This run uses the IHP SG13G2 PDK with a modified .lib file. The gates' delay, capacitance and power values were changed, so the results differ from those of the original IHP SG13G2. The other PDK files (.lef, .gds, wire RC) are unchanged.

## src/rtl/smg_decoder.sv

```systemverilog
// Receive-side decoder for a 4-digit multiplexed 7-segment display.
// It waits for each scan slot to settle, decodes it, and reassembles the 16-bit shown value.
//
// state      | meaning
// WAIT_FIRST | no valid digit captured since reset
// COLLECT    | gathering digits of the current frame
// COMPLETE   | one-cycle state after a frame lands in data (drives frame_done)
module smg_decoder #(
  parameter int STABLE_CYCLES = 1024,
  parameter int CNT_W         = 16
) (
  input  logic        clk,
  input  logic        rst_n,
  input  logic [3:0]  sm_wei,
  input  logic [7:0]  sm_duan,
  output logic [15:0] data,
  output logic        data_valid,
  output logic        frame_done,
  output logic        seg_err
);

  typedef enum logic [1:0] {
    WAIT_FIRST = 2'd0,
    COLLECT    = 2'd1,
    COMPLETE   = 2'd2
  } state_t;

  localparam logic [CNT_W-1:0] STABLE = CNT_W'(STABLE_CYCLES);

  state_t            state_q, state_d;
  logic [11:0]       s1_q, s2_q, held_q;
  logic [CNT_W-1:0]  cnt_q;
  logic [15:0]       shadow_q, shadow_d;
  logic [3:0]        mask_q, mask_d;
  logic [15:0]       data_q;
  logic              data_valid_q, seg_err_q;

  logic              accept, pos_ok, blank, nib_ok, valid_acc, err_acc, complete;
  logic [1:0]        pos;
  logic [3:0]        nib;

  always_ff @(posedge clk or negedge rst_n) begin
    if (!rst_n) begin
      s1_q   <= 12'hFFF;
      s2_q   <= 12'hFFF;
      held_q <= 12'hFFF;
      cnt_q  <= '0;
    end else begin
      s1_q <= {sm_wei, sm_duan};
      s2_q <= s1_q;
      if (s2_q != held_q) begin
        held_q <= s2_q;
        cnt_q  <= CNT_W'(1);
      end else if (cnt_q < STABLE) begin
        cnt_q <= cnt_q + 1'b1;
      end
    end
  end

  // Fires only on the edge where the counter reaches STABLE, so a held value is accepted once.
  assign accept = (s2_q == held_q) && (cnt_q == STABLE - 1'b1);

  always_comb begin
    pos    = 2'd0;
    pos_ok = 1'b0;
    blank  = 1'b0;
    case (held_q[11:8])
      4'b1110: begin pos = 2'd0; pos_ok = 1'b1; end
      4'b1101: begin pos = 2'd1; pos_ok = 1'b1; end
      4'b1011: begin pos = 2'd2; pos_ok = 1'b1; end
      4'b0111: begin pos = 2'd3; pos_ok = 1'b1; end
      4'b1111: blank = 1'b1;
      default: ;
    endcase
  end

  always_comb begin
    nib    = 4'h0;
    nib_ok = 1'b1;
    case (held_q[7:0])
      8'hC0: nib = 4'h0;
      8'hF9: nib = 4'h1;
      8'hA4: nib = 4'h2;
      8'hB0: nib = 4'h3;
      8'h99: nib = 4'h4;
      8'h92: nib = 4'h5;
      8'h82: nib = 4'h6;
      8'hF8: nib = 4'h7;
      8'h80: nib = 4'h8;
      8'h90: nib = 4'h9;
      8'h88: nib = 4'hA;
      8'h83: nib = 4'hB;
      8'hC6: nib = 4'hC;
      8'hA1: nib = 4'hD;
      8'h87: nib = 4'hE;
      8'h8E: nib = 4'hF;
      default: nib_ok = 1'b0;
    endcase
  end

  // Blank slots are silently dropped whatever the segment lines show.
  assign valid_acc = accept && pos_ok && nib_ok;
  assign err_acc   = accept && !blank && !(pos_ok && nib_ok);

  always_comb begin
    shadow_d                   = shadow_q;
    shadow_d[{pos, 2'b00} +: 4] = nib;
    mask_d                     = mask_q | (4'b0001 << pos);
  end

  assign complete = valid_acc && (mask_d == 4'b1111);

  always_ff @(posedge clk or negedge rst_n) begin
    if (!rst_n) begin
      shadow_q     <= '0;
      mask_q       <= '0;
      data_q       <= '0;
      data_valid_q <= 1'b0;
      seg_err_q    <= 1'b0;
    end else begin
      seg_err_q <= err_acc;
      if (valid_acc) begin
        shadow_q <= shadow_d;
        mask_q   <= complete ? 4'b0000 : mask_d;
      end
      if (complete) begin
        data_q       <= shadow_d;
        data_valid_q <= 1'b1;
      end
    end
  end

  always_ff @(posedge clk or negedge rst_n) begin
    if (!rst_n) state_q <= WAIT_FIRST;
    else        state_q <= state_d;
  end

  always_comb begin
    state_d = state_q;
    case (state_q)
      WAIT_FIRST: begin
        if (complete)       state_d = COMPLETE;
        else if (valid_acc) state_d = COLLECT;
      end
      COLLECT:  if (complete) state_d = COMPLETE;
      COMPLETE: state_d = complete ? COMPLETE : COLLECT;
      default:  state_d = WAIT_FIRST;
    endcase
  end

  assign data       = data_q;
  assign data_valid = data_valid_q;
  assign frame_done = (state_q == COMPLETE);
  assign seg_err    = seg_err_q;

endmodule

```

## config.mk

```make
export PLATFORM = ihp-sg13g2
export DESIGN_NAME = smg_decoder
export DESIGN_NICKNAME = d
export VERILOG_FILES = /design/src/rtl/smg_decoder.sv
export SDC_FILE = /design/constraint.sdc
export NUM_CORES = 1
export LEC_CHECK = 0
export CORE_ASPECT_RATIO = 0.75
export CORE_MARGIN = 18
export CORE_UTILIZATION = 48
export DETAILED_ROUTE_END_ITERATION = 12
export DONT_BUFFER_PORTS = 1
export GPL_TIMING_DRIVEN = 0
export HOLD_SLACK_MARGIN = 0.06
export LIB_FILES = /design/modified/sg13g2_stdcell_typ_1p20V_25C.lib
export PLACE_DENSITY = 0.72
export SYNTH_ARGS = -nofsm -noshare
export SYNTH_HDL_FRONTEND = slang
export SYNTH_SLANG_ARGS = --single-unit
```

## constraint.sdc

```tcl
create_clock -name clk -period 2.7 [get_ports clk]
set_input_delay 0.135 -clock clk [delete_from_list [all_inputs] [get_ports clk]]
set_output_delay 0.135 -clock clk [all_outputs]
set_load 0.005 [all_outputs]
```

## ihp-sg13g2_excerpts/config.mk

```make
# From ihp-sg13g2/config.mk (excerpt)
# The design's config.mk overrides what is set with ?=.
export DONT_USE_CELLS += \
sg13g2_lgcp_1 \
sg13g2_sighold \
sg13g2_slgcp_1 \
sg13g2_dfrbp_2
export IO_PLACER_V ?= Metal2
export IO_PLACER_H ?= Metal3
export CORE_MARGIN ?= 17.5
export PLACE_DENSITY ?= 0.65
export MIN_ROUTING_LAYER    ?= Metal2
export MAX_ROUTING_LAYER    ?= Metal5
```

## ihp-sg13g2_excerpts/tech.lef

```lef
# From ihp-sg13g2/lef/sg13g2_tech.lef (excerpt)
LAYER Metal1
  TYPE ROUTING ;
  DIRECTION HORIZONTAL ;
  PITCH 0.42 ;
  WIDTH 0.16 ;
END Metal1
LAYER Metal2
  TYPE ROUTING ;
  DIRECTION VERTICAL ;
  PITCH 0.48 ;
  WIDTH 0.20 ;
END Metal2
LAYER Metal3
  TYPE ROUTING ;
  DIRECTION HORIZONTAL ;
  PITCH 0.42 ;
  WIDTH 0.20 ;
END Metal3
LAYER Metal4
  TYPE ROUTING ;
  DIRECTION VERTICAL ;
  PITCH 0.48 ;
  WIDTH 0.20 ;
END Metal4
LAYER Metal5
  TYPE ROUTING ;
  DIRECTION HORIZONTAL ;
  PITCH 0.42 ;
  WIDTH 0.20 ;
END Metal5
# From ihp-sg13g2/lef/sg13g2_stdcell.lef (excerpt)
SITE CoreSite
  CLASS CORE ;
  SIZE 0.48 BY 3.78 ;
END CoreSite
```

## ihp-sg13g2_excerpts/setRC.tcl

```tcl
# From ihp-sg13g2/setRC.tcl (excerpt)
# kohm/um and pF/um, for estimates until the routed wires are extracted.
set_layer_rc -layer Metal2 -resistance 2.53519E-03 -capacitance 1.69121E-04
set_layer_rc -layer Metal3 -resistance 1.54329E-03 -capacitance 1.82832E-04
set_layer_rc -layer Metal4 -resistance 6.31424E-04 -capacitance 1.66454E-04
set_layer_rc -layer Metal5 -resistance 6.84051E-04 -capacitance 8.57431E-05
set_wire_rc -signal -resistance 2.07259E-03 -capacitance 1.73072E-04
set_wire_rc -clock -resistance 2.48603E-03 -capacitance 1.44812E-04
```

## ihp-sg13g2_excerpts/modified/cells.lib

```liberty
/* Modified .lib (not the original IHP SG13G2 values) */
/* An excerpt, not the whole library; the values are the modified ones that the flow read. Cells:
   for some kinds of gate, the type with the most instances after synthesis (run 1). Some cells of
   the worst setup path after layout (run 1) are included. Delay tables are given for some arcs of
   that path, cut to the rows and columns near its slews and loads. Where several tables fit an
   arc's edges, the slowest sets its delay; tables that set no delay on this path are left out. The
   other tables are samples, cut to their first index points. Other cells, attributes and tables are
   omitted. */
/* /design/modified/sg13g2_stdcell_typ_1p20V_25C.lib (modified) */
library (sg13g2_stdcell_typ_1p20V_25C) {
  delay_model : table_lookup;
  capacitive_load_unit (1,pf);
  leakage_power_unit : "1pW";
  time_unit : "1ns";
  voltage_unit : "1V";
  input_threshold_pct_fall : 50;
  input_threshold_pct_rise : 50;
  nom_voltage : 1.2;
  output_threshold_pct_fall : 50;
  output_threshold_pct_rise : 50;
  slew_lower_threshold_pct_fall : 20;
  slew_lower_threshold_pct_rise : 20;
  slew_upper_threshold_pct_fall : 80;
  slew_upper_threshold_pct_rise : 80;
  power_lut_template (POWER_7x7ds1) {
    variable_1 : input_transition_time;
    variable_2 : total_output_net_capacitance;
  }
  lu_table_template (TIMING_DELAY_7x7ds1) {
    variable_1 : input_net_transition;
    variable_2 : total_output_net_capacitance;
  }
  power_lut_template (passive_POWER_7x1ds1) {
    variable_1 : input_transition_time;
  }
  cell (sg13g2_a21oi_1) {
    area : 9.072;
    cell_leakage_power : 89.2921;
    pin (Y) {
      direction : "output";
      function : "!((A1*A2)+B1)";
      max_capacitance : 0.3;
    }
    pin (A1) {
      direction : "input";
      capacitance : 0.00328517;
    }
    pin (A2) {
      direction : "input";
      capacitance : 0.00332394;
    }
    pin (B1) {
      direction : "input";
      capacitance : 0.00313734;
    }
  }
  cell (sg13g2_a221oi_1) {
    area : 14.5152;
    pin (Y) {
      direction : "output";
      function : "!((A1*A2)+(B1*B2)+C1)";
      max_capacitance : 0.3;
      timing () {
        related_pin : "C1";
        timing_sense : negative_unate;
        timing_type : combinational;
        when : "(!A1 * !A2 * B1 * !B2)";
        cell_fall (TIMING_DELAY_7x7ds1) {
          index_1 ("0.174, 0.3294");
          index_2 ("0.0234, 0.039");
          values ( \
            "0.106092, 0.135422", \
            "0.141507, 0.178939" \
          );
        }
      }
    }
    pin (A1) {
      direction : "input";
      capacitance : 0.00323354;
    }
    pin (A2) {
      direction : "input";
      capacitance : 0.00327269;
    }
    pin (B1) {
      direction : "input";
      capacitance : 0.00318774;
    }
    pin (B2) {
      direction : "input";
      capacitance : 0.00329244;
    }
    pin (C1) {
      direction : "input";
      capacitance : 0.00311293;
    }
  }
  cell (sg13g2_and2_1) {
    area : 9.072;
    cell_leakage_power : 105.96;
    pin (X) {
      direction : "output";
      function : "(A*B)";
      max_capacitance : 0.3;
    }
    pin (A) {
      direction : "input";
      capacitance : 0.00358501;
    }
    pin (B) {
      direction : "input";
      capacitance : 0.00357593;
    }
  }
  cell (sg13g2_and4_2) {
    area : 16.3296;
    pin (X) {
      direction : "output";
      function : "(A*B*C*D)";
      max_capacitance : 0.6;
      timing () {
        related_pin : "A";
        timing_sense : positive_unate;
        timing_type : combinational;
        cell_fall (TIMING_DELAY_7x7ds1) {
          index_1 ("0.0966, 0.174");
          index_2 ("0.001, 0.0468");
          values ( \
            "0.0853701, 0.134762", \
            "0.105622, 0.156847" \
          );
        }
      }
    }
    pin (A) {
      direction : "input";
      capacitance : 0.00334687;
    }
    pin (B) {
      direction : "input";
      capacitance : 0.00351454;
    }
    pin (C) {
      direction : "input";
      capacitance : 0.00351145;
    }
    pin (D) {
      direction : "input";
      capacitance : 0.00352091;
    }
  }
  cell (sg13g2_buf_1) {
    area : 7.2576;
    cell_leakage_power : 141.206;
    pin (X) {
      direction : "output";
      function : "A";
      max_capacitance : 0.3;
    }
    pin (A) {
      direction : "input";
      capacitance : 0.00305558;
    }
  }
  cell (sg13g2_buf_8) {
    area : 23.5872;
    pin (X) {
      direction : "output";
      function : "A";
      max_capacitance : 2.4;
      timing () {
        related_pin : "A";
        timing_sense : positive_unate;
        timing_type : combinational;
        cell_rise (TIMING_DELAY_7x7ds1) {
          index_1 ("0.0966, 0.174");
          index_2 ("0.001, 0.1872");
          values ( \
            "0.0730692, 0.130802", \
            "0.0922553, 0.15152" \
          );
        }
      }
    }
    pin (A) {
      direction : "input";
      capacitance : 0.0115638;
    }
  }
  cell (sg13g2_dfrbpq_1) {
    area : 48.9888;
    cell_leakage_power : 638.145;
    pin (Q) {
      direction : "output";
      function : "IQ";
      max_capacitance : 0.3;
      timing () {
        related_pin : "CLK";
        timing_sense : non_unate;
        timing_type : rising_edge;
        cell_rise (TIMING_DELAY_7x7ds1) {
          index_1 ("0.0186, 0.0966");
          index_2 ("0.0234, 0.039, 0.0648");
          values ( \
            "0.206047, 0.246331, 0.31317", \
            "0.241523, 0.281915, 0.348421" \
          );
        }
      }
    }
    pin (CLK) {
      direction : "input";
      capacitance : 0.00404373;
      internal_power () {
        rise_power (passive_POWER_7x1ds1) {
          index_1 ("0.0186, 0.0966");
          values ( \
            "0.0112677, 0.0108737" \
          );
        }
      }
    }
    pin (D) {
      direction : "input";
      capacitance : 0.00207265;
    }
    pin (RESET_B) {
      direction : "input";
      capacitance : 0.00742652;
    }
    ff (IQ,IQN) {
      clear : "RESET_B'";
      clocked_on : "CLK";
      next_state : "D";
    }
  }
  cell (sg13g2_inv_1) {
    area : 5.4432;
    cell_leakage_power : 66.7834;
    pin (Y) {
      direction : "output";
      function : "!(A)";
      max_capacitance : 0.3;
      timing () {
        related_pin : "A";
        timing_sense : negative_unate;
        timing_type : combinational;
        cell_rise (TIMING_DELAY_7x7ds1) {
          index_1 ("0.0186, 0.0966");
          index_2 ("0.001, 0.0234");
          values ( \
            "0.0205647, 0.0848969", \
            "0.0398334, 0.127379" \
          );
        }
      }
    }
    pin (A) {
      direction : "input";
      capacitance : 0.00289612;
    }
  }
  cell (sg13g2_mux2_1) {
    area : 18.144;
    cell_leakage_power : 285.753;
    pin (X) {
      direction : "output";
      function : "(!S*A0)+(S*A1)";
      max_capacitance : 0.3;
      timing () {
        related_pin : "S";
        timing_sense : negative_unate;
        timing_type : combinational;
        when : "(A0 * !A1)";
        cell_fall (TIMING_DELAY_7x7ds1) {
          index_1 ("0.174, 0.3294");
          index_2 ("0.001, 0.0234, 0.039");
          values ( \
            "0.189401, 0.25397, 0.28964", \
            "0.219306, 0.283968, 0.31954" \
          );
        }
      }
      internal_power () {
        related_pin : "S";
        rise_power (POWER_7x7ds1) {
          index_1 ("0.0186, 0.0966, 0.174");
          index_2 ("0.001, 0.0234");
          values ( \
            "0.00535529, 0.00557985", \
            "0.0053014, 0.00551457", \
            "0.005283, 0.00545439" \
          );
        }
      }
    }
    pin (A0) {
      direction : "input";
      capacitance : 0.00330885;
    }
    pin (A1) {
      direction : "input";
      capacitance : 0.00343269;
    }
    pin (S) {
      direction : "input";
      capacitance : 0.00600987;
    }
  }
  cell (sg13g2_nand2_1) {
    area : 7.2576;
    cell_leakage_power : 136.493;
    pin (Y) {
      direction : "output";
      function : "!(A*B)";
      max_capacitance : 0.3;
    }
    pin (A) {
      direction : "input";
      capacitance : 0.00366513;
    }
    pin (B) {
      direction : "input";
      capacitance : 0.00378221;
    }
  }
  cell (sg13g2_nand2b_1) {
    area : 9.072;
    pin (Y) {
      direction : "output";
      function : "!(!A_N*B)";
      max_capacitance : 0.3;
      timing () {
        related_pin : "B";
        timing_sense : negative_unate;
        timing_type : combinational;
        cell_fall (TIMING_DELAY_7x7ds1) {
          index_1 ("0.0966, 0.174");
          index_2 ("0.001, 0.0234, 0.039");
          values ( \
            "0.0360898, 0.0990999, 0.13738", \
            "0.0445013, 0.11731, 0.157498" \
          );
        }
      }
    }
    pin (A_N) {
      direction : "input";
      capacitance : 0.00284757;
    }
    pin (B) {
      direction : "input";
      capacitance : 0.00384222;
    }
  }
  cell (sg13g2_nor2_1) {
    area : 7.2576;
    cell_leakage_power : 121.068;
    pin (Y) {
      direction : "output";
      function : "!(A+B)";
      max_capacitance : 0.3;
    }
    pin (A) {
      direction : "input";
      capacitance : 0.00304068;
    }
    pin (B) {
      direction : "input";
      capacitance : 0.00291906;
    }
  }
  cell (sg13g2_nor3_2) {
    area : 16.3296;
    pin (Y) {
      direction : "output";
      function : "!(A+B+C)";
      max_capacitance : 0.6;
      timing () {
        related_pin : "A";
        timing_sense : negative_unate;
        timing_type : combinational;
        cell_rise (TIMING_DELAY_7x7ds1) {
          index_1 ("0.0186, 0.0966, 0.174");
          index_2 ("0.001, 0.0468");
          values ( \
            "0.0586491, 0.230591", \
            "0.0797079, 0.253572", \
            "0.092211, 0.271831" \
          );
        }
      }
    }
    pin (A) {
      direction : "input";
      capacitance : 0.00575969;
    }
    pin (B) {
      direction : "input";
      capacitance : 0.0057518;
    }
    pin (C) {
      direction : "input";
      capacitance : 0.00557185;
    }
  }
  cell (sg13g2_o21ai_1) {
    area : 9.072;
    cell_leakage_power : 120.308;
    pin (Y) {
      direction : "output";
      function : "!((A1+A2)*B1)";
      max_capacitance : 0.3;
      timing () {
        related_pin : "A1";
        timing_sense : negative_unate;
        timing_type : combinational;
        cell_rise (TIMING_DELAY_7x7ds1) {
          index_1 ("0.0186, 0.0966");
          index_2 ("0.001, 0.0234, 0.039");
          values ( \
            "0.0461206, 0.154303, 0.228379", \
            "0.0657903, 0.176662, 0.250934" \
          );
        }
      }
    }
    pin (A1) {
      direction : "input";
      capacitance : 0.00428187;
    }
    pin (A2) {
      direction : "input";
      capacitance : 0.00424256;
    }
    pin (B1) {
      direction : "input";
      capacitance : 0.00407623;
    }
  }
  cell (sg13g2_or2_1) {
    area : 9.072;
    cell_leakage_power : 102.257;
    pin (X) {
      direction : "output";
      function : "(A+B)";
      max_capacitance : 0.3;
      timing () {
        related_pin : "A";
        timing_sense : positive_unate;
        timing_type : combinational;
        cell_rise (TIMING_DELAY_7x7ds1) {
          index_1 ("0.0186, 0.0966");
          index_2 ("0.001, 0.0234");
          values ( \
            "0.049039, 0.106437", \
            "0.0813714, 0.139224" \
          );
        }
      }
    }
    pin (A) {
      direction : "input";
      capacitance : 0.00278969;
    }
    pin (B) {
      direction : "input";
      capacitance : 0.00259575;
    }
  }
  cell (sg13g2_xor2_1) {
    area : 14.5152;
    cell_leakage_power : 282.77;
    pin (X) {
      direction : "output";
      function : "(A^B)";
      max_capacitance : 0.3;
      timing () {
        related_pin : "A";
        timing_sense : non_unate;
        timing_type : combinational;
        cell_rise (TIMING_DELAY_7x7ds1) {
          index_1 ("0.0186, 0.0966");
          index_2 ("0.001, 0.0234");
          values ( \
            "0.0399338, 0.129654", \
            "0.0593909, 0.152162" \
          );
        }
      }
      internal_power () {
        related_pin : "B";
        rise_power (POWER_7x7ds1) {
          index_1 ("0.0186, 0.0966");
          index_2 ("0.001, 0.0234");
          values ( \
            "0.00586302, 0.00551756", \
            "0.00528805, 0.00524224" \
          );
        }
      }
    }
    pin (A) {
      direction : "input";
      capacitance : 0.00821574;
    }
    pin (B) {
      direction : "input";
      capacitance : 0.00734392;
    }
  }
}
```

The following results are with the modified .lib, not the original.
# Use of the excerpt's cells after synthesis (run 1)
# synth_cell_usage
cell_type,n,total_area_um2
dfrbpq_1,92,4507.0
mux2_1,40,725.8
inv_1,28,152.4
nor2_1,26,188.7
buf_1,20,145.2
xor2_1,19,275.8
nand2_1,19,137.9
a21oi_1,10,90.7
and2_1,10,90.7
o21ai_1,10,90.7
nand2b_1,6,54.4
or2_1,6,54.4
nor3_2,4,65.3
a221oi_1,3,43.5
buf_8,2,47.2
and4_2,1,16.3
other types (18),78,941.6
all cells,374,7627.7

# Cell delays on the worst setup path of the routed design (run 1)
# With extracted wires. A load is pins plus wire; the timer also models wire resistance, so a delay can differ from the table's value at that load.
# layout_path_start
kind,register to register
launch_clk_at_ns,0.2640
# layout_arcs
cell_type,arc,edges,wire_delay_in_ns,in_slew_ns,output_load_pF,arc_delay_ns
dfrbpq_1,CLK -> Q,rise -> rise,0.0000,0.0229,0.0248,0.2115
buf_1,A -> X,rise -> rise,0.0004,0.0992,0.0154,0.0984
buf_1,A -> X,rise -> rise,0.0002,0.0560,0.0402,0.1388
nand2b_1,B -> Y,rise -> fall,0.0008,0.1316,0.0139,0.0787
nor4_1,B -> Y,fall -> rise,0.0001,0.0600,0.0096,0.1906
a221oi_1,C1 -> Y,rise -> fall,0.0001,0.1791,0.0242,0.1086
and4_2,A -> X,fall -> fall,0.0003,0.1183,0.0062,0.0968
buf_4,A -> X,fall -> fall,0.0000,0.0215,0.0169,0.0583
buf_1,A -> X,fall -> fall,0.0002,0.0213,0.0519,0.1344
nor3_2,A -> Y,fall -> rise,0.0002,0.1284,0.0256,0.1795
buf_8,A -> X,rise -> rise,0.0002,0.1609,0.0245,0.0964
buf_1,A -> X,rise -> rise,0.0000,0.0248,0.0578,0.1666
mux2_1,S -> X,rise -> fall,0.0008,0.1870,0.0042,0.2010
# layout_capture
t_arrival_ns,2.0269
required_time_ns,2.8446
setup_slack_ns,0.8177

The following results are with the modified .lib, not the original.
==> results.sh, run 1 <==
export IMPL_track_usage_pct=5.77
export IMPL_multi_input_area_um2=2690
export IMPL_clk_latency_ns=0.26
export IMPL_cp_cell_sequence="buf_1 -> buf_1 -> nand2b_1 -> nor4_1 -> a221oi_1 -> and4_2 -> buf_4 -> buf_1 -> nor3_2 -> buf_8 -> buf_1 -> mux2_1"
export IMPL_fp_dieW_um=182
export IMPL_ys_warn_count=1
export IMPL_area_growth_pct=16.4
export IMPL_max_stage_delay_ns=0.21
export IMPL_register_area_um2=4510
export IMPL_drt_iter0_drc=163
export IMPL_post_route_min_period_ns=1.88
export IMPL_drv_cap=0
export IMPL_ir_drop_uv=3170
export IMPL_fin_cells=440
export IMPL_synth_area_leaders="dfrbpq_1, mux2_1, xor2_1"
export IMPL_fin_hold_ws_ns=0.178
export IMPL_fanout_violations=1
export IMPL_fin_skew_ns=0.0158
export IMPL_num_nets_final=452
export IMPL_dpl_cell_count=388
export IMPL_root_buffer="buf_8"
export IMPL_grt_pass1_vias=2784
export IMPL_crit_cells=12
export IMPL_status="complete, but fails checks"
export IMPL_num_antenna_cells=0
export IMPL_yosysUniqueCellTypes=34
export IMPL_crit_start="held_q[1]$_DFFE_PN1P_"
export IMPL_taps=0
export IMPL_clk_path_buf_depth=2
export IMPL_r2r_start="held_q[1]$_DFFE_PN1P_"
export IMPL_hold_viol_final=0
export IMPL_rsz0062_at_grt="no"
export IMPL_ys_seq_area_share_pct=59.1
export IMPL_yosysTopAreaCell="dfrbpq_1"
export IMPL_clk_pin_slew_ns=0.02
export IMPL_cp_required_ns=2.84
export IMPL_hpwl_mm=7.23
export IMPL_core_area_um2=15300
export IMPL_numPortBuffers=0
export IMPL_p_per_area_nw_per_um2=361
export IMPL_tightest_slew_ns=0.277
export IMPL_htree_num_levels=4
export IMPL_grt_max_degree=54
export IMPL_arrival_ns=2.03
export IMPL_end_kind="register"
export IMPL_post_cts_resized=0
export IMPL_report_final_slew_viol_count=0
export IMPL_syn_num_nets=388
export IMPL_min_path_type="register to register"
export IMPL_fmax_ghz=0.531
export IMPL_r2r_setup_slack_ns=0.82
export IMPL_nFillCells=742
export IMPL_path_class="register to register"
export IMPL_wirelength_mm=11.2
export IMPL_r2r_cells=12
export IMPL_syn_avg_cell_area_um2=20.4
export IMPL_violations="max-fanout violations"
export IMPL_cp_slowest_cell="dfrbpq_1"
export IMPL_postSynthCellCount=374
export IMPL_start_kind="register"
export IMPL_cp_max_fo=8
export IMPL_dieArea_um2=26400
export IMPL_yosys_most_used_dff="dfrbpq_1"
export IMPL_max_slew_margin_rel_pct=89.0
export IMPL_whs_path_depth=0
export IMPL_grt_antenna_before_repair=0
export IMPL_die_h_um=145
export IMPL_ioPinCount=33
export IMPL_synth_top_cell_area_share_pct=59.1
export IMPL_cts_buffers=17
export IMPL_min_from="s1_q[11]$_DFF_PN1_"
export IMPL_netlist_area_um2=7630
export IMPL_drc=0
export IMPL_gp_congestion=0.475
export IMPL_crit_top_cell="buf_1"
export IMPL_drive_gt1_share_pct=10.2
export IMPL_cts_tree="done"
export IMPL_total_power_mw=3.20
export IMPL_gr_total_overflow=0
export IMPL_ant_nets=0
export IMPL_path_buf_inv=6
export IMPL_ys_ff_latch=92
export IMPL_drtPass1Iterations=4
export IMPL_vias=2684
export IMPL_final_period_utilization_pct=69.7
export IMPL_path_delay_family="buffers and inverters"
export IMPL_routedWlPerCell_um=25.5
export IMPL_crit_end="data[15]$_DFFE_PN0P_"
export IMPL_fin_tns_setup_ns=0
export IMPL_r2r_end="data[15]$_DFFE_PN0P_"
export IMPL_finalSetupViolCount=0
export IMPL_initial_core_util_pct=49.7
export IMPL_grt_pass1_wl_mm=17.5
export IMPL_p_leak_nw=690
export IMPL_cts_sinks=92
export IMPL_fp_row_count=28
export IMPL_via_per_inst=6.10
==> where the power goes <==
part	internal [mW]	total, mW	switching, mW
clock	0.668	1.20	0.527
combinational	0.0346	0.103	0.0688
sequential	1.89	1.90	0.0114
total	2.59	3.20	0.607
==> per-stage QoR <==
step | worst slack [ns] | utilization, % | cell area [um2]
2_1_floorplan | 1.33 | - | 7630
3_3_place_gp | 1.22 | 49.7 | 7630
3_5_place_dp | 0.859 | 50.4 | 7730
4_1_cts | 0.823 | 57.1 | 8760
5_1_grt | 0.689 | 57.9 | 8880
6_report | 0.818 | 57.9 | 8880
==> registers in the layout (all words and copies together) (netlist names) <==
register / flops
cnt_q: 16
data: 16
shadow_q: 16
held_q: 12
s1_q: 12
s2_q: 12
mask_q: 4
state_q: 2
data_valid: 1
seg_err: 1
==> cell type report <==
cell class,instances,share of cell area [%]
Sequential cell,92,50.8
Timing Repair Buffer,45,5.21
Multi-Input combinational cell,226,30.3
Buffer,28,3.15
Clock buffer,21,8.85
Inverter,28,1.72
==> logic make-up (layout without fill, tap and decap cells) <==
logic type / after synthesis / after routing / share of synthesized area, %
XOR/XNOR: 25 / 25 / 4.76
flip-flops: 92 / 92 / 59.1
buffers and inverters: 56 / 122 / 5.66
multiplexers: 47 / 47 / 11.3
AND/OR/NAND/NOR: 128 / 128 / 15.7
AO/OA/AOI/OAI: 26 / 26 / 3.42
==> layer usage <==
metal   up-vias  GRT usage [%]  wire length (um)
Metal5        -              0                 0
Metal4        0         0.0170               161
Metal3       24           10.2              5550
Metal2     1208           13.2              5510
Metal1     1452              -                 -
==> cell usage after synthesis, types with 6 or more instances <==
master,number
buf_1,20
nand2_1,19
mux2_1,40
a21oi_1,10
mux2_2,7
and2_1,10
dfrbpq_1,92
nor2_1,26
xor2_1,19
or2_1,6
inv_1,28
nand3_1,9
nor3_1,10
o21ai_1,10
nand2b_1,6
nor4_1,11
nor2b_1,10
buf_4,6
xnor2_1,6
==> worst min-delay path by stage <==
stage / to / slack, ns
2_1_floorplan: s2_q[0]$_DFF_PN1_ / 0.17
3_3_place_gp: s2_q[3]$_DFF_PN1_ / 0.17
3_5_place_dp: s2_q[11]$_DFF_PN1_ / 0.17
4_1_cts: s2_q[11]$_DFF_PN1_ / 0.17
5_1_grt: s1_q[7]$_DFF_PN1_ / 0.17
6_report: s2_q[11]$_DFF_PN1_ / 0.18
==> what timing repair did <==
action | CTS | global route
hold endpoints to repair | 65 | 0
setup buffers | 0 | 0
hold buffers | 15 | 0
==> placed cells by master, fill, tap and decap left out, drive strengths merged, types with 12 or more instances in the layout <==
| cell type | n |
|---|---|
| nor2 | 27 |
| dlygate4sd3 | 15 |
| buf | 79 |
| dfrbpq | 92 |
| nand2 | 19 |
| nor3 | 14 |
| inv | 28 |
| mux2 | 47 |
| nor4 | 12 |
| xor2 | 19 |
Note: power is estimated with default switching activity, not from simulation.
==> run 2, diff against run 1 <==
PLACE_DENSITY = 0.74   (was 0.72)
clock period = 1.7 ns   (was 2.7 ns; I/O delays follow)
The following results are with the modified .lib, not the original.
==> run 2 against run 1 <==
The flow finishes with violations (negative hold slack, max-fanout violations). Worst setup slack worse by 0.72 ns. Global-route usage about the same. Worst hold slack worse by 0.26 ns. First-iteration DRC count increased by 17%. Via count is 2.2% lower. Fmax is 18% higher. Sequential share of layout area increased by 0.47 points. Clock power rose by 58%. Non-clock buffer count shrank 16. Largest power group unchanged.
==> results.sh, run 2 (synthesis gave the netlist of run 1 again) <==
export IMPL_routedWlPerCell_um=25.1
export IMPL_cts_buffers=17
export IMPL_final_cell_mix="dfrbpq_1, mux2_1, inv_1"
export IMPL_drt_iter0_drc=191
export IMPL_p_per_area_nw_per_um2=573
export IMPL_hpwl_mm=7.35
export IMPL_num_antenna_cells=0
export IMPL_fanout_violations=1
export IMPL_violations="negative hold slack, max-fanout violations"
export IMPL_max_slew_margin_rel_pct=87.3
export IMPL_cts_tree="done"
export IMPL_dieArea_um2=26400
export IMPL_cp_cell_sequence="buf_1 -> buf_2 -> nand2b_1 -> nor4_1 -> a221oi_1 -> and4_2 -> buf_4 -> buf_2 -> nor3_2 -> buf_2 -> buf_8 -> buf_2 -> mux2_1"
export IMPL_p_leak_nw=694
export IMPL_tightest_slew_ns=0.319
export IMPL_die_h_um=145
export IMPL_fp_dieW_um=182
export IMPL_initial_core_util_pct=49.7
export IMPL_end_kind="register"
export IMPL_drc=0
export IMPL_root_buffer="buf_8"
export IMPL_grt_pass1_wl_mm=17.7
export IMPL_ir_drop_uv=11900
export IMPL_grt_antenna_before_repair=0
export IMPL_taps=0
export IMPL_final_cell_area_um2=8790
export IMPL_fin_skew_ns=0.0104
export IMPL_clk_pin_slew_ns=0.02
export IMPL_clk_latency_ns=0.26
export IMPL_vias=2624
export IMPL_cp_max_fo=8
export IMPL_gp_congestion=0.475
export IMPL_final_common_cell="dfrbpq_1"
export IMPL_cp_slowest_cell="dfrbpq_1"
export IMPL_report_final_slew_viol_count=0
export IMPL_fp_row_count=28
export IMPL_cts_sinks=92
export IMPL_htree_num_levels=4
export IMPL_area_growth_pct=15.3
export IMPL_final_period_utilization_pct=94.0
export IMPL_drtPass1Iterations=4
export IMPL_drv_cap=0
export IMPL_start_kind="register"
export IMPL_drive_gt1_share_pct=14.2
export IMPL_fin_hold_ws_ns=-0.0783
export IMPL_post_route_min_period_ns=1.60
export IMPL_min_path_type="primary input to async pin"
export IMPL_crit_top_cell="buf_2"
export IMPL_num_nets_final=436
export IMPL_fmax_ghz=0.626
export IMPL_ioPinCount=33
export IMPL_path_class="register to register"
export IMPL_placed_cell_area_um2=7730
export IMPL_rsz0062_at_grt="no"
export IMPL_clk_path_buf_depth=2
export IMPL_wirelength_mm=10.6
export IMPL_via_per_inst=6.19
export IMPL_cts_hold_buf=12
export IMPL_numPortBuffers=0
export IMPL_hold_viol_final=92
export IMPL_status="complete, but fails checks"
export IMPL_core_area_um2=15300
export IMPL_max_stage_delay_ns=0.20
export IMPL_grt_pass1_vias=2802
export IMPL_finalSetupViolCount=0
export IMPL_grt_max_degree=93
export IMPL_arrival_ns=1.75
export IMPL_gr_total_overflow=0
export IMPL_cp_required_ns=1.85
export IMPL_track_usage_pct=5.79
export IMPL_ant_nets=0
run 2: cell types whose count changed in the layout (fill, tap and decap cells not counted), sizes merged:
cell	before	now
buf	79	66
dlygate4sd3	15	12
run 2: repair_timing:
item	4_1_cts	5_1_grt
pin swaps	2	1
gates resized for setup	6	11
hold endpoints to repair	83	92
setup endpoints to repair	16	15
setup buffers	2	1
run 2: area by class of cell:
type	instances	area, um2
plain buffers	28	279
fillers	758	6550
repair buffers	29	359
clock buffers	21	786
multi-input cells	226	2710
flip-flops and latches	92	4510
inverters	28	152
run 2: report_power, final:
group | total [mW] | internal (mW) | switching (mW)
Sequential | 3.02 | 3.00 | 0.0174
Clock | 1.90 | 1.06 | 0.835
Combinational | 0.122 | 0.0512 | 0.0709
Total | 5.04 | 4.11 | 0.923
run 2: path summary, 6_finish.rpt:
kind	from	endpoint	slack (ns)	depth (start not counted)
worst max-delay path	held_q[1]$_DFFE_PN1P_	data[6]$_DFFE_PN0P_	0.10	13
worst min-delay path	rst_n	cnt_q[12]$_DFFE_PN0P_	-0.08	0
worst max register to register	held_q[1]$_DFFE_PN1P_	data[6]$_DFFE_PN0P_	0.10	13
worst min register to register	s1_q[9]$_DFF_PN1_	s2_q[9]$_DFF_PN1_	0.18	0
max in group asynchronous	rst_n	data[7]$_DFFE_PN0P_	1.72	0
min in group clk	sm_wei[3]	s1_q[11]$_DFF_PN1_	0.15	2
run 2: through the flow:
stage / utilization [%] / std cells / TNS [ns] / power (mW) / worst slack (ns)
after floorplan: - / 374 / 0 / 3.12 / 0.331
after global placement: 49.7 / 374 / 0 / 3.13 / 0.198
after detailed placement: 50.4 / 388 / -1.88 / 3.14 / -0.159
after CTS: 57.0 / 423 / 0 / 5.07 / 0.00875
after global routing: 57.3 / 424 / 0 / 5.15 / 0.00466
final: 57.3 / 424 / 0 / 5.04 / 0.101
run 2: worst max-delay path: cells and delay by family (launching register included):
family,cells,cell delay [ns]
muxes,1,0.17
buffers and inverters,7,0.63
and+or+nand+nor,4,0.40
AOI/OAI and AO/OA,1,0.07
DFF,1,0.20
run 2: metal layers:
metal   wire [um]  GRT usage [%]  vias to the layer above
Metal1          -              -                     1410
Metal2       5350           13.8                     1168
Metal3       5070           9.83                       44
Metal5         16              0                        -
Metal4        196              0                        2
==> run 3, diff against run 2 <==
PLACE_DENSITY = 0.72   (was 0.74)
clock period = 2 ns   (was 1.7 ns; I/O delays follow)
The following results are with the modified .lib, not the original.
==> run 3 against run 2 <==
Critical path type unchanged. Largest cell class unchanged. First-iteration DRC count fell by 14%. Critical path depth shrank 1. Fmax fell by 14%. Combinational power increased by 12%. The run ends with max-fanout violations unresolved. Worst hold slack better by 0.24 ns. Sequential power down 15%. Sequential share of layout area is 0.15 points lower. Final area grew 0.29%. Flip-flop and latch count is the same.
==> results.sh, run 3 (synthesis gave the netlist of run 1 again) <==
export IMPL_clk_path_buf_depth=2
export IMPL_dieArea_um2=26400
export IMPL_cp_cell_sequence="buf_1 -> buf_1 -> nand2b_1 -> nor4_1 -> a221oi_1 -> and4_2 -> buf_4 -> buf_1 -> nor3_2 -> buf_8 -> buf_1 -> mux2_1"
export IMPL_cts_tree="done"
export IMPL_vias=2619
export IMPL_initial_core_util_pct=49.7
export IMPL_start_kind="register"
export IMPL_grt_max_degree=93
export IMPL_track_usage_pct=5.65
export IMPL_post_cts_setup_buffers=0
export IMPL_rsz0062_at_grt="no"
export IMPL_drt_iter0_drc=165
export IMPL_area_growth_pct=15.6
export IMPL_drive_gt1_share_pct=11.3
export IMPL_taps=0
export IMPL_final_util_pct=57.5
export IMPL_min_path_type="primary input to register"
export IMPL_ir_drop_uv=4270
export IMPL_hpwl_mm=7.23
export IMPL_max_stage_delay_ns=0.21
export IMPL_grt_pass1_wl_mm=17.2
export IMPL_crit_top_cell="buf_1"
export IMPL_num_nets_final=436
export IMPL_numPortBuffers=0
export IMPL_post_route_min_period_ns=1.87
export IMPL_p_leak_nw=698
export IMPL_end_kind="register"
export IMPL_cts_sinks=92
export IMPL_gp_congestion=0.475
export IMPL_max_slew_margin_rel_pct=88.7
export IMPL_final_common_cell="dfrbpq_1"
export IMPL_die_h_um=145
export IMPL_final_cell_mix="dfrbpq_1, mux2_1, buf_1"
export IMPL_grt_antenna_before_repair=0
export IMPL_r2r_setup_slack_ns=0.13
export IMPL_finalSetupViolCount=0
export IMPL_core_area_um2=15300
export IMPL_grt_pass1_vias=2773
export IMPL_via_per_inst=6.18
export IMPL_drc=0
export IMPL_p_per_area_nw_per_um2=489
export IMPL_fin_skew_ns=0.0149
export IMPL_path_class="register to register"
export IMPL_cp_max_fo=8
export IMPL_gr_total_overflow=0
export IMPL_hold_viol_final=0
export IMPL_drtPass1Iterations=4
export IMPL_cts_buffers=17
export IMPL_num_antenna_cells=0
export IMPL_fanout_violations=3
export IMPL_cp_required_ns=2.15
export IMPL_tightest_slew_ns=0.284
export IMPL_fin_tns_setup_ns=0
export IMPL_routedWlPerCell_um=25.0
export IMPL_fmax_ghz=0.536
export IMPL_root_buffer="buf_8"
export IMPL_ant_nets=0
export IMPL_final_period_utilization_pct=93.3
export IMPL_drv_cap=0
export IMPL_cp_slowest_cell="dfrbpq_1"
export IMPL_violations="max-fanout violations"
export IMPL_fp_dieW_um=182
export IMPL_clk_pin_slew_ns=0.02
export IMPL_wirelength_mm=10.6
export IMPL_htree_num_levels=4
export IMPL_arrival_ns=2.01
export IMPL_status="complete, but fails checks"
export IMPL_fp_row_count=28
export IMPL_report_final_slew_viol_count=0
export IMPL_clk_latency_ns=0.26
export IMPL_ioPinCount=33
-- run 3: changes by cell type in the layout (fill, tap and decap cells not counted), sizes merged --
cell         before  now
buf              66   65
dlygate4sd3      12   13
-- run 3: timing repair --
item                                   CTS  global route
endpoints found under the hold margin   97            69
gates resized for setup                  0             1
hold buffers                            12             3
setup endpoints to repair                0             3
-- run 3: cell type report --
class	count	area [um2]
clock buffers	21	786
fillers	736	6520
repair buffers	29	406
plain buffers	28	279
flip-flops and latches	92	4510
multi-input cells	226	2690
inverters	28	152
-- run 3: final timing paths --
path	to	cells after the start	start
min reg2reg	s2_q[11]$_DFF_PN1_	0	s1_q[11]$_DFF_PN1_
max	data[0]$_DFFE_PN0P_	12	held_q[1]$_DFFE_PN1P_
max reg2reg	data[0]$_DFFE_PN0P_	12	held_q[1]$_DFFE_PN1P_
min	s1_q[6]$_DFF_PN1_	2	sm_duan[6]
min in group asynchronous	shadow_q[1]$_DFFE_PN0P_	2	rst_n
max in group asynchronous	held_q[5]$_DFFE_PN1P_	3	rst_n
-- run 3: per-layer routing --
metal / wire, um / track usage [%]
Metal2: 5240 / 13.0
Metal3: 5230 / 9.91
Metal4: 152 / 0.0170
Metal5: 0 / 0
-- run 3: report_power, final --
group,internal [mW],total [mW],switching [mW]
combinational,0.0474,0.137,0.0898
clock,0.902,1.61,0.705
sequential,2.55,2.57,0.0154
total,3.50,4.31,0.811
-- run 3: worst max-delay path: cells and delay by family (launching register included) --
family,cells,cell delay (ns)
compound gates,1,0.11
flops,1,0.21
mux,1,0.20
buf+inv,6,0.70
simple gates,4,0.55
-- run 3: per-stage QoR --
stage	power, mW	hold slack, ns	std cells	area (um2)	setup slack [ns]
6_report	4.31	0.162	424	8820	0.133
5_1_grt	4.42	0.133	424	8820	0.0127
4_1_cts	4.30	-0.0317	421	8710	0.123
3_5_place_dp	2.67	0.151	388	7730	0.159
3_3_place_gp	2.66	0.151	374	7630	0.515
2_1_floorplan	2.65	0.150	374	7630	0.631
